### src/rtl/ram_arbiter.sv
// rtl/ram_arbiter.sv - round-robin arbiter sharing one single-port ram among NUM_REQ requesters
module ram_arbiter #(
    parameter int NUM_REQ   = 4,
    parameter int ADDR_BITS = 8,
    parameter int WORD_BITS = 8
) (
    input  logic                                in_clk,
    input  logic                                in_rst,
    input  logic [NUM_REQ-1:0]                  in_req,
    input  logic [NUM_REQ-1:0]                  in_we,
    input  logic [NUM_REQ-1:0][ADDR_BITS-1:0]   in_addr,
    input  logic [NUM_REQ-1:0][WORD_BITS-1:0]   in_data,
    output logic [NUM_REQ-1:0]                  out_ack,
    output logic [WORD_BITS-1:0]                out_data,
    output logic [NUM_REQ-1:0]                  out_grant,
    output logic                                out_busy,
    output logic                                out_ram_read_ena,
    output logic                                out_ram_write_ena,
    output logic [ADDR_BITS-1:0]                out_ram_addr,
    output logic [WORD_BITS-1:0]                out_ram_data,
    input  logic [WORD_BITS-1:0]                in_ram_data
);

    localparam int IDX_BITS = (NUM_REQ > 1) ? $clog2(NUM_REQ) : 1;

    typedef enum logic [1:0] {
        S_IDLE    = 2'd0,
        S_ACCESS  = 2'd1,
        S_RESPOND = 2'd2,
        S_ACK     = 2'd3
    } state_t;

    state_t                 state_q;
    logic [IDX_BITS-1:0]    rr_ptr_q;
    logic [IDX_BITS-1:0]    grant_idx_q;
    logic                   we_q;
    logic [NUM_REQ-1:0]     grant_q;
    logic [NUM_REQ-1:0]     ack_q;
    logic                   busy_q;
    logic                   ram_read_ena_q;
    logic                   ram_write_ena_q;
    logic [ADDR_BITS-1:0]   ram_addr_q;
    logic [WORD_BITS-1:0]   ram_data_q;
    logic [WORD_BITS-1:0]   data_q;

    logic                   found_d;
    logic [IDX_BITS-1:0]    win_idx_d;
    logic [IDX_BITS:0]      cand_d;
    logic [NUM_REQ-1:0]     win_onehot_d;
    logic [IDX_BITS-1:0]    next_ptr_d;

    // Round-robin search: first active request at or above the pointer, wrapping at NUM_REQ.
    always_comb begin
        found_d   = 1'b0;
        win_idx_d = '0;
        cand_d    = '0;
        for (int k = 0; k < NUM_REQ; k++) begin
            cand_d = {1'b0, rr_ptr_q} + (IDX_BITS+1)'(k);
            if (cand_d >= (IDX_BITS+1)'(NUM_REQ)) begin
                cand_d = cand_d - (IDX_BITS+1)'(NUM_REQ);
            end
            if (!found_d && in_req[cand_d[IDX_BITS-1:0]]) begin
                found_d   = 1'b1;
                win_idx_d = cand_d[IDX_BITS-1:0];
            end
        end
    end

    // One-hot form of the winner and the pointer value that follows the current owner.
    always_comb begin
        win_onehot_d = NUM_REQ'(1) << win_idx_d;
        if (grant_idx_q == IDX_BITS'(NUM_REQ - 1)) begin
            next_ptr_d = '0;
        end else begin
            next_ptr_d = grant_idx_q + 1'b1;
        end
    end

    // Transaction sequencer; every output is a register so the ram sees glitch-free controls.
    always_ff @(posedge in_clk or negedge in_rst) begin
        if (!in_rst) begin
            state_q         <= S_IDLE;
            rr_ptr_q        <= '0;
            grant_idx_q     <= '0;
            we_q            <= 1'b0;
            grant_q         <= '0;
            ack_q           <= '0;
            busy_q          <= 1'b0;
            ram_read_ena_q  <= 1'b0;
            ram_write_ena_q <= 1'b0;
            ram_addr_q      <= '0;
            ram_data_q      <= '0;
            data_q          <= '0;
        end else begin
            case (state_q)
                S_IDLE: begin
                    if (found_d) begin
                        state_q         <= S_ACCESS;
                        grant_idx_q     <= win_idx_d;
                        grant_q         <= win_onehot_d;
                        busy_q          <= 1'b1;
                        we_q            <= in_we[win_idx_d];
                        ram_write_ena_q <= in_we[win_idx_d];
                        ram_read_ena_q  <= ~in_we[win_idx_d];
                        ram_addr_q      <= in_addr[win_idx_d];
                        ram_data_q      <= in_we[win_idx_d] ? in_data[win_idx_d] : '0;
                    end
                end
                S_ACCESS: begin
                    // The ram has sampled the access on this edge; release its port.
                    state_q         <= S_RESPOND;
                    ram_read_ena_q  <= 1'b0;
                    ram_write_ena_q <= 1'b0;
                    ram_addr_q      <= '0;
                    ram_data_q      <= '0;
                end
                S_RESPOND: begin
                    // Ram output register now holds the read word.
                    state_q <= S_ACK;
                    data_q  <= we_q ? '0 : in_ram_data;
                    ack_q   <= grant_q;
                end
                S_ACK: begin
                    state_q  <= S_IDLE;
                    ack_q    <= '0;
                    grant_q  <= '0;
                    busy_q   <= 1'b0;
                    rr_ptr_q <= next_ptr_d;
                end
                default: begin
                    state_q <= S_IDLE;
                end
            endcase
        end
    end

    assign out_ack           = ack_q;
    assign out_data          = data_q;
    assign out_grant         = grant_q;
    assign out_busy          = busy_q;
    assign out_ram_read_ena  = ram_read_ena_q;
    assign out_ram_write_ena = ram_write_ena_q;
    assign out_ram_addr      = ram_addr_q;
    assign out_ram_data      = ram_data_q;

endmodule
### config.mk
export PLATFORM = ihp-sg13g2
export DESIGN_NAME = ram_arbiter
export DESIGN_NICKNAME = d
export VERILOG_FILES = /design/src/rtl/ram_arbiter.sv
export SDC_FILE = /design/constraint.sdc
export NUM_CORES = 1
export LEC_CHECK = 0
export BUFFER_PORTS_ARGS = -buffer_cell sg13g2_buf_4
export CAP_MARGIN = 30
export CORE_MARGIN = 20
export CORE_UTILIZATION = 25
export CTS_CLUSTER_SIZE = 5
export DETAILED_ROUTE_END_ITERATION = 10
export HOLD_SLACK_MARGIN = 0.15
export SYNTH_ARGS = -nofsm -noshare
export SYNTH_HDL_FRONTEND = slang
export SYNTH_SLANG_ARGS = --single-unit
### constraint.sdc
create_clock -name in_clk -period 1.7 [get_ports in_clk]
set_clock_uncertainty 0.2 [all_clocks]
set_input_delay 0.17 -clock in_clk [delete_from_list [all_inputs] [get_ports in_clk]]
set_output_delay 0.17 -clock in_clk [all_outputs]
set_load 0.005 [all_outputs]
==> metrics.cfg, run 1 <==
[run_status]
status=finished clean

[global_routing]
grt_max_degree=9
grt.total_usage_pct=6.47
antenna_found_initial=0
grt_pass1_wl_mm=19.0
grt_overflow=0
grt_pass1_vias=2537

[critical_path]
cp-start-kind=primary input
crit_required_ns=1.62
crit_type=primary input to flop
crit_path_max_fanout=6
cp-end-kind=flop
r2r-start=rr_ptr_q[1]$_DFFE_PN0P_
r2r-end=we_q$_DFFE_PN0P_
worstPathArrival_ns=1.58
reg2reg_depth=6
rrSetupSlack_ns=0.04

[floorplan]
die_y_um=165
chipWidth_um=165
start_util_pct=26.1
ioPinCount=117
num_rows=32
num_tap_cells=0
core_area_mm2=0.0151
die-area_mm2=0.0274

[layout]
antennaDiodeCount=0
nNetsFinal=525
final_util_pct=51.3
drive_above_1_share_pct=30.9
stdcell_area_mm2=0.00774
area_delta_synth_final_pct=96.8

[pwr]
p_seq_share_pct=43.4
p_comb_share_pct=47.6
switching_share_pct=24.5
p_switching_mw=1.20
powerDensity_mw_per_mm2=633
p_int_mw=3.70
p_clk_share_pct=8.9
leakage_nw=549
ir_worst_vdd_v=0.00772

[logic_synthesis]
syn_inst=187
ys_seq_area_share_pct=52.3
avgSynthCellArea_um2=21.0
synthTopCellsByArea=dfrbpq_1, mux4_1, a22oi_1
synth_cell_type_count=23
synth_top_area_share_pct=52.3
syn-num-nets=269
ys_ff_latch=42
synth_top_cell_by_area=dfrbpq_1
ys_warn_count=1
mappedNetlistArea_mm2=0.00393

[sta]
whs_ns=0.124
setup_violations=0
drv_fanout=0
tns_ns=0
fmax_ghz=0.600
final_max_slew_viol_count=0
min_period_over_period_pct=98.0
tightest_slew_ns=0.305
finalHoldViolCount=0
setup_ws_ns=0.0347
relSlewSlack_pct=87.8
fin_crit_ns=1.67

[hold_path]
min-delay-start=out_ram_addr[6]$_DFFE_PN0P_
hold_depth=2
hold_class=flop to flop
whs_endpoint=out_ram_addr[6]$_DFFE_PN0P_

[routing]
wl_metal2_mm=7.18
vias=2359
wirelength_mm=13.5
dr_wl_metal4_um=438
first_iter_violations=86
first_pass_iters=4
drc_errors=0
highest_layer=Metal4
ant_nets=0
routed_via_density=5.28
wl_metal3_mm=5.85
wl_per_cell_um=30.1

[clocking]
ctsRootBufferMaster=buf_4
cts.clk_slew.worst_paths_ns=0.05
cts_tree=built
cts_buffer_depth=2
htreeDepth=3
cts_sinks=42
numCtsBuffers=9
clk_latency_ns=0.23

[place]
gp_congestion=0.617
pre_cts_ws_ns=0.0696
hpwlAfterDp_mm=8.85
port_buffers=116
place_area_mm2=0.00573

[flow_run]
cap_violations=0

==> kinds of logic (layout without fill, tap and decap cells) <==
group | after synthesis | after routing | share of synthesized area [%]
AOI/OAI and AO/OA | 46 | 46 | 12.5
and+or+nand+nor | 50 | 50 | 11.0
buffers and inverters | 26 | 286 | 5.12
xor gates and xnor gates | 2 | 2 | 0.738
DFF | 42 | 42 | 52.3
muxes | 21 | 21 | 18.3
==> through the flow <==
step                instances  power [mW]
finish                    447        4.90
global route              447        5.15
CTS                       433        4.83
detailed placement        317        3.92
global placement          317        3.89
floorplan                 187        3.11
==> layout make-up <==
type	count	area [um^2]
sequential	42	2060
timing repair buffer	255	3750
multi-input combinational	119	1680
fill	808	7350
inverter	16	87.1
clock inverter	6	32.7
clock buffer	9	131
==> worst max-delay path, stage by stage <==
cell           delay, ns
buf_4               0.07
dlygate4sd3_1       0.36
a21oi_1             0.04
a221oi_1            0.12
buf_4               0.17
mux4_1              0.16
mux2_1              0.12
dlygate4sd3_1       0.37
==> synth_stat cells <==
master / instances
mux4_1: 17
nor4_2: 1
a21oi_1: 4
a21o_1: 10
buf_4: 1
a221oi_1: 2
nand2b_1: 11
xor2_1: 2
nand2_1: 17
nor2b_2: 1
dfrbpq_1: 42
buf_8: 2
a22oi_1: 16
nor3_1: 1
nor3_2: 1
buf_2: 1
o21ai_1: 14
nor2_1: 8
nor2b_1: 1
buf_1: 6
and2_1: 9
inv_1: 16
mux2_1: 4
==> repair_timing <==
action / in CTS / in global routing
hold endpoints to repair: 54 / 10
setup buffers: 0 / 4
hold buffers: 101 / 10
gates resized for setup: 0 / 3
setup endpoints to repair: 0 / 1
==> sequential cells by signal, summed over array words and instances (netlist names), 2 cells and up <==
register      count
state_q           2
out_data          8
out_ram_data      8
out_ram_addr      8
grant_idx_q       2
out_ack           4
out_grant         4
rr_ptr_q          2
==> power groups by stage <==
| stage | sequential (mW) | clock (mW) | combinational, mW |
|---|---|---|---|
| floorplan | 2.11 | 0 | 0.999 |
| global placement | 2.15 | 0 | 1.75 |
| detailed placement | 2.15 | 0 | 1.77 |
| CTS | 2.13 | 0.450 | 2.25 |
| global route | 2.16 | 0.485 | 2.50 |
| finish | 2.13 | 0.438 | 2.33 |
==> worst max path at each step <==
stage | startpoint | end | cells past startpoint
5_1_grt | rr_ptr_q[1]$_DFFE_PN0P_ | we_q$_DFFE_PN0P_ | 6
2_1_floorplan | rr_ptr_q[1]$_DFFE_PN0P_ | out_ram_data[0]$_DFFE_PN0P_ | 5
3_3_place_gp | rr_ptr_q[1]$_DFFE_PN0P_ | out_ram_data[4]$_DFFE_PN0P_ | 6
6_report | in_req[3] | we_q$_DFFE_PN0P_ | 8
3_5_place_dp | in_req[2] | out_ram_addr[1]$_DFFE_PN0P_ | 9
4_1_cts | rr_ptr_q[1]$_DFFE_PN0P_ | we_q$_DFFE_PN0P_ | 6
==> layer usage <==
metal	track usage [%]	vias to the layer above
Metal1	-	1240
Metal5	0	-
Metal4	0.320	0
Metal2	16.2	1069
Metal3	10.1	50
==> layout by cell type (no fill, tap or decap), types with 2 or more instances in the layout <==
| cell | count |
|---|---|
| inv_1 | 22 |
| buf_2 | 4 |
| nor2_1 | 7 |
| a21oi_1 | 4 |
| a22oi_1 | 16 |
| o21ai_1 | 14 |
| mux2_1 | 4 |
| buf_4 | 127 |
| buf_8 | 2 |
| and2_1 | 9 |
| xor2_1 | 2 |
| a21o_1 | 10 |
| a221oi_1 | 2 |
| buf_1 | 20 |
| nand2_1 | 17 |
| dfrbpq_1 | 41 |
| mux4_1 | 17 |
| dlygate4sd3_1 | 111 |
| nand2b_1 | 11 |
(Power assumes the default switching activity.)
==> inputs of run 2 (changes only) <==
RECOVER_POWER = 50   (was unset)
SKIP_LAST_GASP = 1   (was unset)
==> run 2 against run 1 <==
Non-clock buffer count is the same. Sequential power is essentially flat. Utilization shrank 0.14 points. Hold slack lost 0.0053 ns. First-iteration DRC count grew 8.1%. Combinational power shrank 2%. Flip-flop and latch count is the same. Setup slack lost 0.0031 ns. Via count grew 1.2%.
==> metrics.cfg, run 2 (synthesis results as in run 1) <==
[run_status]
status=finished clean

[layout]
final_util_pct=51.1
antennaDiodeCount=0
stdcell_count=447
drive_above_1_share_pct=22.8
area_delta_synth_final_pct=96.3
layout_common_cells=dlygate4sd3_1, buf_4, dfrbpq_1, dlygate4sd2_1, buf_1
final_common_cell=dlygate4sd3_1
nNetsFinal=525

[critical_path]
crit_required_ns=1.61
slowest_delay_ns=0.37
worstPathArrival_ns=1.58
slowest_stage=dlygate4sd3_1
crit_type=primary input to flop
crit_path_max_fanout=6
cp-end-kind=flop
reg2reg_depth=6
cp-start-kind=primary input
path_cells=buf_4 -> dlygate4sd3_1 -> a21oi_1 -> a221oi_1 -> buf_4 -> mux4_1 -> mux2_1 -> dlygate4sd3_1

[floorplan]
ioPinCount=117
num_rows=32
die-area_mm2=0.0274
num_tap_cells=0
start_util_pct=26.1
chipWidth_um=165
die_y_um=165
core_area_mm2=0.0151

[pwr]
leakage_nw=544
p_clk_share_pct=9.1
p_seq_share_pct=43.6
switching_share_pct=24.5
p_switching_mw=1.18
powerDensity_mw_per_mm2=623
p_comb_share_pct=47.3
p_int_mw=3.63
ir_worst_vdd_v=0.00639

[routing]
routed_via_density=5.34
first_pass_iters=4
ant_nets=0
vias=2387
wirelength_mm=13.5
wl_per_cell_um=30.1
drc_errors=0
first_iter_violations=93

[clocking]
clk_latency_ns=0.23
numCtsBuffers=9
htreeDepth=3
cts_buffer_depth=2
ctsRootBufferMaster=buf_4
cts_tree=built
cts.clk_slew.worst_paths_ns=0.05
cts_sinks=42

[sta]
fmax_ghz=0.599
fin_crit_ns=1.67
min_period_over_period_pct=98.1
drv_fanout=0
setup_violations=0
tightest_slew_ns=0.313
relSlewSlack_pct=87.5
finalHoldViolCount=0
final_max_slew_viol_count=0

[global_routing]
grt_pass1_vias=2537
grt_pass1_wl_mm=19.0
antenna_found_initial=0
grt_max_degree=9
grt.total_usage_pct=6.47
grt_overflow=0

[place]
dpl.cell_count=317
hpwlAfterDp_mm=8.85
port_buffers=116
gp_congestion=0.617

[hold_path]
hold_depth=2
hold_class=flop to flop

[flow_run]
cap_violations=0

run 2: area by class of cell:
cell class / count / area, um^2
Fill cell: 810 / 7380
Timing Repair Buffer: 255 / 3730
Sequential cell: 42 / 2060
Multi-Input combinational cell: 119 / 1680
Clock buffer: 9 / 131
Inverter: 16 / 87.1
Clock inverter: 6 / 32.7
run 2: critical path: cells and delay by family:
family,cells,cell delay [ns]
muxes,2,0.28
buffers and inverters,4,0.97
AOI/OAI and AO/OA,2,0.16
run 2: power by group through the flow:
stage	registers (mW)	clock network (mW)	logic (mW)
floorplan	2.11	0	0.999
global placement	2.15	0	1.75
detailed placement	2.15	0	1.77
CTS	2.13	0.450	2.25
global route	2.13	0.485	2.44
finish	2.10	0.437	2.28
run 2: worst paths after layout:
| kind | start | endpoint | slack, ns |
|---|---|---|---|
| max in group asynchronous | in_rst | out_ram_data[1]$_DFFE_PN0P_ | 0.42 |
| setup / recovery | in_req[3] | we_q$_DFFE_PN0P_ | 0.03 |
| setup reg to reg | rr_ptr_q[1]$_DFFE_PN0P_ | we_q$_DFFE_PN0P_ | 0.04 |
| hold / removal | out_ram_addr[2]$_DFFE_PN0P_ | out_ram_addr[2]$_DFFE_PN0P_ | 0.12 |
| min in group asynchronous | in_rst | out_ack[3]$_DFFE_PN0P_ | 0.43 |
| hold reg to reg | out_ram_addr[2]$_DFFE_PN0P_ | out_ram_addr[2]$_DFFE_PN0P_ | 0.12 |
run 2: through the flow:
stage          setup slack [ns]  setup TNS (ns)  hold WS, ns  instance area [um^2]  total power, mW
5_1_grt                 -0.0249         -0.0249        0.146                  7720             5.05
4_1_cts                  0.0110               0        0.112                  7540             4.83
3_5_place_dp             0.0696               0       0.0785                  5730             3.92
3_3_place_gp             0.0937               0       0.0756                  5730             3.89
2_1_floorplan             0.263               0       0.0670                  3930             3.11
6_report                 0.0316               0        0.119                  7720             4.81
run 2: per-layer routing:
layer	vias to the layer above	track usage (%)	routed length, um
Metal1	1238	-	-
Metal3	52	10.1	5790
Metal4	0	0.320	408
Metal5	-	0	0
Metal2	1097	16.2	7260
run 2: timing repair:
item	in CTS	in global routing
setup buffers	0	4
endpoints found under the hold margin	54	10
hold buffers	101	10
gates resized for setup	0	3
endpoints found under the setup margin	0	1
==> inputs of run 3 (changes only) <==
clock period = 2.11 ns   (was 1.7 ns; I/O delays follow)
==> run 3 against run 2 <==
Die area is the same. Clock-buffer cell count is the same. First-iteration DRC count down 16%. Utilization shrank 1.5 points. Hold slack better by 0.023 ns. Critical path depth up 2. Cell count decreased by 2.9%. Clock power decreased by 19%. Wire length fell by 4.3%. Sequential power decreased by 20%. Combinational power shrank 20%. Critical path type unchanged. Critical endpoint is now out_ram_addr[3]$_DFFE_PN0P_. Largest cell class unchanged. Largest power group unchanged. Highest routed layer unchanged.
==> metrics.cfg, run 3 (synthesis results as in run 1) <==
[routing]
wl_metal3_mm=5.83
vias=2298
first_pass_iters=4
dr_wl_metal4_um=159
drc_errors=0
wirelength_mm=12.9
first_iter_violations=78
wl_per_cell_um=29.7
routed_via_density=5.29
ant_nets=0
wl_metal2_mm=6.90

[sta]
relSlewSlack_pct=87.8
tightest_slew_ns=0.307
tns_ns=0
grt_setup_unrepaired=no
fmax_ghz=0.505
finalHoldViolCount=0
drv_fanout=0
min_period_over_period_pct=93.8
setup_violations=0
final_max_slew_viol_count=0
fin_crit_ns=1.98

[clocking]
cts_sinks=42
numCtsBuffers=9
cts_tree=built
cts_buffer_depth=2
cts.clk_slew.worst_paths_ns=0.04
clk_latency_ns=0.23
htreeDepth=3
ctsRootBufferMaster=buf_4

[critical_path]
reg2reg_depth=7
rrSetupSlack_ns=0.30
slowest_delay_ns=0.38
cp-start-kind=primary input
crit_type=primary input to flop
worstPathArrival_ns=1.89
crit_required_ns=2.02
crit_path_max_fanout=6
crit_start=in_req[0]
path_cells=dlygate4sd3_1 -> buf_4 -> nand2_1 -> a221oi_1 -> nor2_2 -> buf_4 -> mux4_1 -> dlygate4sd3_1 -> a22oi_1 -> inv_1
endpoint=out_ram_addr[3]$_DFFE_PN0P_
slowest_stage=dlygate4sd3_1
r2r-end=out_ram_addr[3]$_DFFE_PN0P_
r2r-start=rr_ptr_q[1]$_DFFE_PN0P_
cp-end-kind=flop

[pwr]
leakage_nw=550
ir_worst_vdd_v=0.00653
powerDensity_mw_per_mm2=514

[layout]
final_common_cell=dlygate4sd3_1
nNetsFinal=512
stdcell_count=434
fillCellCount=839
layout_common_cells=dlygate4sd3_1, buf_4, dfrbpq_1, dlygate4sd2_1, buf_1
antennaDiodeCount=0
area_delta_synth_final_pct=90.7
drive_above_1_share_pct=21.9

[floorplan]
die-area_mm2=0.0274
num_tap_cells=0
core_area_mm2=0.0151
ioPinCount=117
chipWidth_um=165
start_util_pct=26.1
num_rows=32
die_y_um=165

[global_routing]
grt_overflow=0
grt.total_usage_pct=6.50
antenna_found_initial=0
grt_pass1_wl_mm=19.1
grt_pass1_vias=2555
grt_max_degree=9

[hold_path]
hold_class=flop to flop

[place]
hpwlAfterDp_mm=8.77
gp_congestion=0.619
dpl.cell_count=316
port_buffers=116

[flow_run]
cap_violations=0

[run_status]
status=finished clean

-- run 3: cell count changes in the layout (fill, tap and decap cells not counted), sizes merged --
cell / change
buf: -4
dlygate4sd2: +1
dlygate4sd3: -10
-- run 3: critical path, delay by kind of cell --
family                 cells  cell delay [ns]
multiplexers               1             0.23
buffers and inverters      5             1.03
AND/OR/NAND/NOR            2             0.19
AO/OA/AOI/OAI              2             0.20
-- run 3: stage by stage --
stage | cell area, um^2 | hold slack [ns] | power, mW | utilization, % | setup WS, ns
floorplan | 3930 | 0.0697 | 2.50 | - | 0.660
detailed placement | 5680 | 0.0799 | 3.13 | 37.6 | 0.311
finish | 7500 | 0.142 | 3.86 | 49.7 | 0.131
global placement | 5680 | 0.0746 | 3.10 | 37.6 | 0.358
CTS | 7490 | 0.147 | 3.93 | 49.6 | 0.0390
global route | 7500 | 0.152 | 4.07 | 49.7 | 0.0951
-- run 3: per-layer routing --
metal	share of wire, %	global-route usage (%)
Metal2	54	16.0
Metal3	45	10.6
Metal4	1.2	0
Metal5	0	0
-- run 3: layout make-up --
cell class / instances / area [um^2] / share of cell area [%]
clock buffers: 9 / 131 / 1.74
clock inverters: 6 / 32.7 / 0.435
inverters: 16 / 87.1 / 1.16
multi-input cells: 119 / 1680 / 22.4
flip-flops and latches: 42 / 2060 / 27.4
repair buffers: 242 / 3510 / 46.9
-- run 3: power breakdown --
group / internal, mW / switching, mW
sequential: 1.57 / 0.109
clock: 0.165 / 0.190
combinational: 1.19 / 0.637
-- run 3: worst min-delay path by stage --
stage                                 from                           to  slack, ns  cells after the start
6_report       out_ram_data[4]$_DFFE_PN0P_  out_ram_data[4]$_DFFE_PN0P_       0.14                      2
5_1_grt                        in_addr[13]  out_ram_addr[5]$_DFFE_PN0P_       0.15                      4
4_1_cts                        in_addr[13]  out_ram_addr[5]$_DFFE_PN0P_       0.15                      4
3_5_place_dp       out_data[0]$_DFFE_PN0P_      out_data[0]$_DFFE_PN0P_       0.08                      2
3_3_place_gp       out_data[1]$_DFFE_PN0P_      out_data[1]$_DFFE_PN0P_       0.07                      2
2_1_floorplan      out_data[0]$_DFFE_PN0P_      out_data[0]$_DFFE_PN0P_       0.07                      2
-- run 3: what timing repair did --
action	in CTS	in global routing
hold buffers	101	0
endpoints found under the hold margin	45	0
setup buffers	0	2
gates resized for setup	0	2
setup endpoints to repair	0	4
